File: src/rtl/smt_fetch_unit.sv
// Round-robin instruction fetch initiator for a multi-threaded instruction memory.
// Keeps one slot counter per thread and registers fetched words into a valid/ready stage.
module smt_fetch_unit #(
  parameter int unsigned NUM_THREADS      = 5,
  parameter int unsigned SLOTS_PER_THREAD = 100,
  parameter int unsigned ADDR_W           = 9,
  parameter int unsigned DATA_W           = 32
) (
  input  logic                   clk,
  input  logic                   rst,
  input  logic [NUM_THREADS-1:0] thread_en_i,
  output logic [ADDR_W-1:0]      imem_addr_o,
  input  logic [DATA_W-1:0]      imem_rd_i,
  output logic [DATA_W-1:0]      instr_o,
  output logic [2:0]             tid_o,
  output logic [6:0]             slot_o,
  output logic                   valid_o,
  input  logic                   ready_i,
  input  logic                   redirect_valid_i,
  input  logic [2:0]             redirect_tid_i,
  input  logic [6:0]             redirect_slot_i,
  output logic                   err_o
);

  logic [6:0]        pc_q [NUM_THREADS];
  logic [2:0]        rr_q;
  logic [DATA_W-1:0] instr_q;
  logic [2:0]        tid_q;
  logic [6:0]        slot_q;
  logic              valid_q;
  logic              err_q;

  logic       found;
  logic [2:0] sel;
  logic [2:0] rr_next;
  logic [6:0] pc_sel;
  logic [6:0] pc_inc;
  logic       any_en;
  logic       advance;
  logic       redirect_ok;
  logic       fetch;
  logic       squash;

  // First enabled thread at or after rr_q; falls back to rr_q when none is enabled.
  always_comb begin
    sel   = rr_q;
    found = 1'b0;
    for (int i = 0; i < NUM_THREADS; i++) begin
      int idx;
      idx = (int'(rr_q) + i) % NUM_THREADS;
      if (!found && thread_en_i[idx]) begin
        sel   = 3'(idx);
        found = 1'b1;
      end
    end
  end

  assign any_en      = |thread_en_i;
  assign pc_sel      = pc_q[sel];
  assign pc_inc      = (32'(pc_sel) == SLOTS_PER_THREAD - 1) ? 7'd0 : pc_sel + 7'd1;
  assign rr_next     = (32'(sel) == NUM_THREADS - 1) ? 3'd0 : sel + 3'd1;
  assign imem_addr_o = ADDR_W'(32'(sel) * SLOTS_PER_THREAD + 32'(pc_sel));

  assign advance     = !valid_q || ready_i;
  assign redirect_ok = redirect_valid_i && (32'(redirect_tid_i) < NUM_THREADS) &&
                       (32'(redirect_slot_i) < SLOTS_PER_THREAD);
  // A redirect hitting the selected thread suppresses its fetch so the new slot is used next.
  assign fetch       = advance && any_en && !(redirect_ok && redirect_tid_i == sel);
  assign squash      = redirect_ok && valid_q && !ready_i && tid_q == redirect_tid_i;

  always_ff @(posedge clk) begin
    if (rst) begin
      for (int t = 0; t < NUM_THREADS; t++) begin
        pc_q[t] <= '0;
      end
      rr_q    <= '0;
      instr_q <= '0;
      tid_q   <= '0;
      slot_q  <= '0;
      valid_q <= 1'b0;
      err_q   <= 1'b0;
    end else begin
      if (redirect_valid_i && !redirect_ok) begin
        err_q <= 1'b1;
      end
      if (fetch) begin
        instr_q  <= imem_rd_i;
        tid_q    <= sel;
        slot_q   <= pc_sel;
        valid_q  <= 1'b1;
        pc_q[sel] <= pc_inc;
        rr_q     <= rr_next;
      end else if (advance || squash) begin
        valid_q <= 1'b0;
      end
      if (redirect_ok) begin
        pc_q[redirect_tid_i] <= redirect_slot_i;
      end
    end
  end

  assign instr_o = instr_q;
  assign tid_o   = tid_q;
  assign slot_o  = slot_q;
  assign valid_o = valid_q;
  assign err_o   = err_q;

endmodule

File: config.mk
export PLATFORM = asap7
export DESIGN_NAME = smt_fetch_unit
export DESIGN_NICKNAME = d
export VERILOG_FILES = /design/src/rtl/smt_fetch_unit.sv
export SDC_FILE = /design/constraint.sdc
export NUM_CORES = 1
export LEC_CHECK = 0
export ABC_AREA = 1
export BUFFER_PORTS_ARGS = -buffer_cell BUFx4_ASAP7_75t_R
export CAP_MARGIN = 5
export CORE_ASPECT_RATIO = 1.75
export CORE_MARGIN = 1
export CORE_UTILIZATION = 40
export CORNER = TC
export CTS_CLUSTER_SIZE = 30
export DETAILED_ROUTE_END_ITERATION = 16
export PLACE_DENSITY = 0.62
export SYNTH_ARGS = -nofsm -noshare
export SYNTH_HDL_FRONTEND = slang
export SYNTH_SLANG_ARGS = --single-unit
File: constraint.sdc
# times in ps, capacitances in fF
create_clock -name clk -period 1100 [get_ports clk]
set_clock_uncertainty 10 [all_clocks]
set_input_delay 220 -clock clk [delete_from_list [all_inputs] [get_ports clk]]
set_output_delay 220 -clock clk [all_outputs]
set_load 5 [all_outputs]
==> impl_results.md, run 1 <==
* Vias/cell at 6.46
* ANT cells at 0
* Unique cell type count in the Yosys netlist at 29
* Core ar. at 225 sq um
* Seq cells post-synth at 82
* Max frequency at 938 MHz
* Synthesized-area fraction occupied by adder cells at 0.222%
* Via count at 6846
* Placer congestion estimate at 0.574
* Synth Flop Type: DFFHQNx1
* Crit path kind: in -> out
* Die height at 22.0 um
* First-pass GRT wire length at 3540 um
* Gr ovfl total at 0
* Commonest non-fill, non-tap cell in the layout: INVx1
* RSZ-0062 raised after global routing: no
* Worst Tran Pin Value at 206 ps
* Compound-gate portion of the synthesized area at 32.9%
* Initial DRC Count at 39
* Clock Pin Slew Worst Setup and Hold Paths at 28 ps
* Commonest cells after routing, fill and taps aside: INVx1 (138), NAND2x1 (113), BUFx4 (112)
* Clk Latency, worst-skew pair at 69 ps
* Period utilisation layout at 96.9%
* HPWL after DPL at 1880 um
* Max H-tree Level at 3
* CTS tree: done
* Initial Util at 40.9%
* Post-synthesis simple-gate area fraction at 27.6%
* Placed Area at 105 sq um
* CP max FO at 8
* Layout cell share with drive strength beyond 1 at 33.6%
* Max Cap Viol at 0
* Run status: completed
* Worst setup EP type: output pin
* ANT nets after route at 0
* Core Util, Final at 48.1%
* Drt drc at 0
* CTS sink count at 82
* Async S/R FF share, synth at 0%
* PortBufs at 103
* Rows at 73
* Layout net count at 960
* Detailed Routing Iterations Pass 1 at 3
* Flop2flop setup slack at 322 ps
* Mapped Avg Cell Area at 0.114 sq um
* Placed Cells at 1038
* Fin. Hold Viols at 0
* Design area at 108 sq um
* GRT Total Usage at 9.70%
* Setup violations, final at 0
* CP Launch Type: input pin
* Xor/xnor cell area share of the yosys netlist at 3.32%
* Sequential area share after synthesis at 26.0%
* Type of the tightest min-delay check: reg -> reg
* Clock Path Buffers at 2
* Final WL at 2290 um
* Combinational family with the most area after synthesis: compound AO/OA/AOI/OAI gates
* CP arrival at 836 ps
* Pin count of the biggest net entering global routing at 53
* Rel. slew slack at 35.5%
* Yosys warnings at 3
* Min Tclk post-route at 1066 ps
* Total negative slack at 0 ps
* Die X-Extent at 13.5 um
* Ports at 104
* Cells after Synth at 809
* Hold bufs inserted after CTS at 0
* Die Footprint at 297 sq um
* Total CTS buffers at 9
* WL/cell at 2.16 um
* Max-slew violations at 0
* Number of global-route vias before repair at 6542
* Area Growth Syn to Fin at 17.5%
* CTS root buf: BUFx4
* Post-route insts no fill at 1059
* Syn Nets at 861
* CP Data Required Time at 870 ps
* Post-Syn Area at 91.9 sq um
[area by class of cell]
class	instances	area [sq um]
tap	146	4.26
inverter	143	6.34
fill	1244	117
clock buffer	11	1.43
multi-input combinational	551	59.0
clock inverter	5	0.744
timing repair buffer	121	12.2
sequential	82	24.0
[synth_stat cells (6+ instances only)]
cell / number / area [sq um]
INVx1: 139 / 6.08
XOR2x2: 13 / 2.08
AOI21x1: 86 / 10.0
BUFx2: 23 / 1.68
NOR2x1: 53 / 4.64
NAND3x1: 19 / 3.05
OAI21x1: 74 / 8.63
AND3x1: 9 / 0.787
OA21x2: 91 / 9.29
NOR3x1: 10 / 1.60
XNOR2x2: 6 / 0.962
AND2x2: 41 / 3.59
NAND2x1: 113 / 9.89
DFFHQNx1: 82 / 23.9
AO21x1: 14 / 1.22
[per-stage QoR]
stage               hold WS (ps)  setup slack (ps)
global placement            57.2              34.3
global route                57.8             0.889
finish                      56.5              34.2
floorplan                   55.6              71.3
CTS                         56.5              22.5
detailed placement          57.0              28.3
[cell families (layout without fill, tap and decap cells)]
group           count (synthesis)  after routing
fa+ha+maj                       1              1
buf+inv                       176            280
flops                          82             82
xor+xnor                       19             19
compound gates                272            272
simple gates                  259            259
[critical path: stages]
cell	delay (ps)
BUFx4	22
INVx1	26
NAND2x1	25
NAND2x1	13
AOI21x1	17
AOI21x1	22
OAI21x1	35
NOR2x1	37
NAND2x2	31
OAI21x1	18
OAI21x1	47
NOR2x2	45
NAND2x2	36
NOR2x1	23
INVx1	16
OAI21x1	15
NAND2x1	20
FAx1	21
INVx1	22
AOI21x1	15
OAI21x1	13
OAI21x1	19
AND2x2	25
NOR2x1	11
BUFx4	30
[worst paths after layout]
kind                             start                    to  cells past startpoint
setup / recovery        thread_en_i[1]        imem_addr_o[8]                     25
hold / removal    pc_q[0][5]$_DFFE_PP_  pc_q[0][5]$_DFFE_PP_                      3
setup reg to reg  rr_q[0]$_SDFFE_PP0P_  pc_q[1][4]$_DFFE_PP_                     20
hold reg to reg   pc_q[0][5]$_DFFE_PP_  pc_q[0][5]$_DFFE_PP_                      3
[routing by layer]
metal	up-vias	wire, um	track usage [%]
M1	2776	-	-
M2	3711	767	18.0
M3	284	1310	23.2
M4	75	115	1.83
M5	0	90	3.30
M6	0	0	0
M7	-	0	0
[sequential cells by signal (all words and copies together), names as in the netlist]
register  cells
valid_o       1
pc_q         35
tid_o         3
err_o         1
rr_q          3
instr_o      32
slot_o        7
[repair_timing]
action,in CTS,in global routing
resized for setup,0,4
setup endpoints to repair,0,2
setup buffers,0,5
Power of run 1 is not shown: default switching activity piles up to over one toggle a cycle in this logic, so the estimate is an artifact.
==> run 2, diff against run 1 <==
ABC_AREA = 0   (was 1)
CORE_UTILIZATION = 57   (was 40)
PLACE_DENSITY = 0.83   (was 0.62)
==> run 2 against run 1 <==
Setup slack worse by 18 ps. Core utilization is 21 points higher. Critical path depth shrank 6. Die area decreased by 36%. Cell count is 23% lower. First-iteration DRC count grew to 5.5 times the previous value. Via count down 6.3%. Critical endpoint is now imem_addr_o[7].
==> impl_results.md, run 2 <==
* CP Launch Type: input pin
* GRT Total Usage at 12.4%
* Worst setup EP type: output pin
* PortBufs at 103
* Die height at 17.4 um
* Register bank with the most flops: pc_q
* Max H-tree Level at 3
* Run status: completed
* Setup WS post-layout at 16.6 ps
* Vias/cell at 7.87
* Async S/R FF share, synth at 0%
* RSZ-0062 raised after global routing: no
* Rel. slew slack at 24.1%
* Setup violations, final at 0
* CTS tree: done
* Gr ovfl total at 0
* Yosys warnings at 3
* Die X-Extent at 10.8 um
* Layout net count at 750
* Sequential area share after synthesis at 30.8%
* Seq cells post-synth at 82
* Unique cell type count in the Yosys netlist at 47
* Max frequency at 923 MHz
* Synth Flop Type: DFFHQNx1
* Total CTS buffers at 9
* Clk Latency, worst-skew pair at 67 ps
* Final WL at 1930 um
* Max reg flops at 35
* Max Cap Viol at 0
* Commonest non-fill, non-tap cell in the layout: BUFx4
* Max-slew violations at 0
* WL/cell at 2.37 um
* CP Data Required Time at 870 ps
* Placer congestion estimate at 0.645
* Synth area leaders: DFFHQNx1 (31%), OA211x2 (8.0%), AO222x2 (7.2%)
* Commonest cells post-synth: INVx1 (96), DFFHQNx1 (82), OA211x2 (53), OR2x2 (36), AO222x2 (32)
* Core ar. at 132 sq um
* FILL cells at 702
* Clock Path Buffers at 2
* Layout cell share with drive strength beyond 1 at 47.9%
* Most frequent cell after synthesis: INVx1
* Min Tclk post-route at 1083 ps
* ANT cells at 0
* Commonest cells after routing, fill and taps aside: BUFx4 (112), INVx1 (96), DFFHQNx1 (82)
* Ports at 104
* CTS root buf: BUFx4
* Initial Util at 58.7%
* Initial DRC Count at 216
* Post-Syn Area at 77.7 sq um
* First-pass GRT wire length at 2970 um
* Number of global-route vias before repair at 5903
* Worst Tran Pin Value at 243 ps
* Pre-CTS WS at 29.1 ps
* Post-CTS Repair Setup Buffers at 0
* Type of the tightest min-delay check: reg -> reg
* Period utilisation layout at 98.5%
* Area Growth Syn to Fin at 18.2%
* Hold bufs inserted after CTS at 0
* Yosys top cell by area: DFFHQNx1
* Post-synth top area share at 30.8%
* Hold Slack at 60.0 ps
* Via count at 6417
* CTS sink count at 82
* Drt drc at 0
* Resized cells post-CTS at 0
* Mapped Avg Cell Area at 0.127 sq um
* Crit path kind: in -> out
* CP max FO at 12
* Total negative slack at 0 ps
* Syn Nets at 664
* Die Footprint at 189 sq um
* Detailed Routing Iterations Pass 1 at 4
* CP arrival at 853 ps
* ANT nets after route at 0
* Cells after Synth at 612
* Clock Pin Slew Worst Setup and Hold Paths at 28 ps
* HPWL after DPL at 1500 um
* Fin. Hold Viols at 0
* Rows at 56
* Pin count of the biggest net entering global routing at 48
==> run 2: cell count changes after synthesis, sizes merged, moves of 17 or more <==
cell / delta
NAND2: -94
OA21: -76
AOI21: -74
OAI21: -65
OA211: +53
NOR2: -50
INV: -44
OR2: +36
AO222: +32
AND3: +20
AO21: +17
NAND3: -17
==> run 2: stage by stage <==
step	instances	cell area, sq um	util (%)
global route	815	91.8	69.4
global placement	799	89.2	67.4
detailed placement	799	89.2	67.4
floorplan	612	77.7	-
finish	815	91.8	69.4
CTS	815	91.8	69.4
==> run 2: logic make-up after synthesis <==
kind of cell / after synthesis / share of synthesized area [%]
buffers and inverters: 140 / 10.0
adders and majority gates: 5 / 0.939
DFF: 82 / 30.8
xor gates and xnor gates: 16 / 3.30
and+or+nand+nor: 171 / 21.2
AOI/OAI and AO/OA: 198 / 33.8
==> run 2: path summary, 6_finish.rpt <==
kind | from | end | slack [ps] | cells past startpoint
max | thread_en_i[2] | imem_addr_o[7] | 17 | 19
min | pc_q[3][2]$_DFFE_PP_ | pc_q[3][2]$_DFFE_PP_ | 60 | 2
max reg2reg | rr_q[0]$_SDFFE_PP0P_ | pc_q[0][4]$_DFFE_PP_ | 288 | 16
min reg2reg | pc_q[3][2]$_DFFE_PP_ | pc_q[3][2]$_DFFE_PP_ | 60 | 2
==> run 2: layout make-up <==
| cell class | count | area [sq um] | area share (%) |
|---|---|---|---|
| Sequential cell | 82 | 23.9 | 26.1 |
| Clock buffer | 11 | 1.79 | 1.95 |
| Tap cell | 112 | 3.27 | 3.56 |
| Multi-Input combinational cell | 390 | 46.0 | 50.1 |
| Timing Repair Buffer | 116 | 11.6 | 12.7 |
| Clock inverter | 5 | 0.773 | 0.842 |
| Inverter | 99 | 4.40 | 4.80 |
==> run 2: critical path: stages <==
cell	delay (ps)
BUFx4	28
AND2x2	22
AO21x1	34
AOI21x1	25
AO32x1	56
AND5x2	62
AO21x2	29
AO211x2	43
AND4x1	47
AO221x1	45
INVx2	17
FAx1	33
INVx1	17
AO31x2	23
OA22x2	34
NAND3x1	18
OA211x2	29
XNOR2x2	34
BUFx4	31
==> run 2: metal layers <==
metal	routed length (um)	track usage, %
M2	573	24.1
M3	1080	29.0
M4	205	2.52
M5	72	3.70
M6	0	0
M7	0	0
Power of run 2 is left out for the same reason.
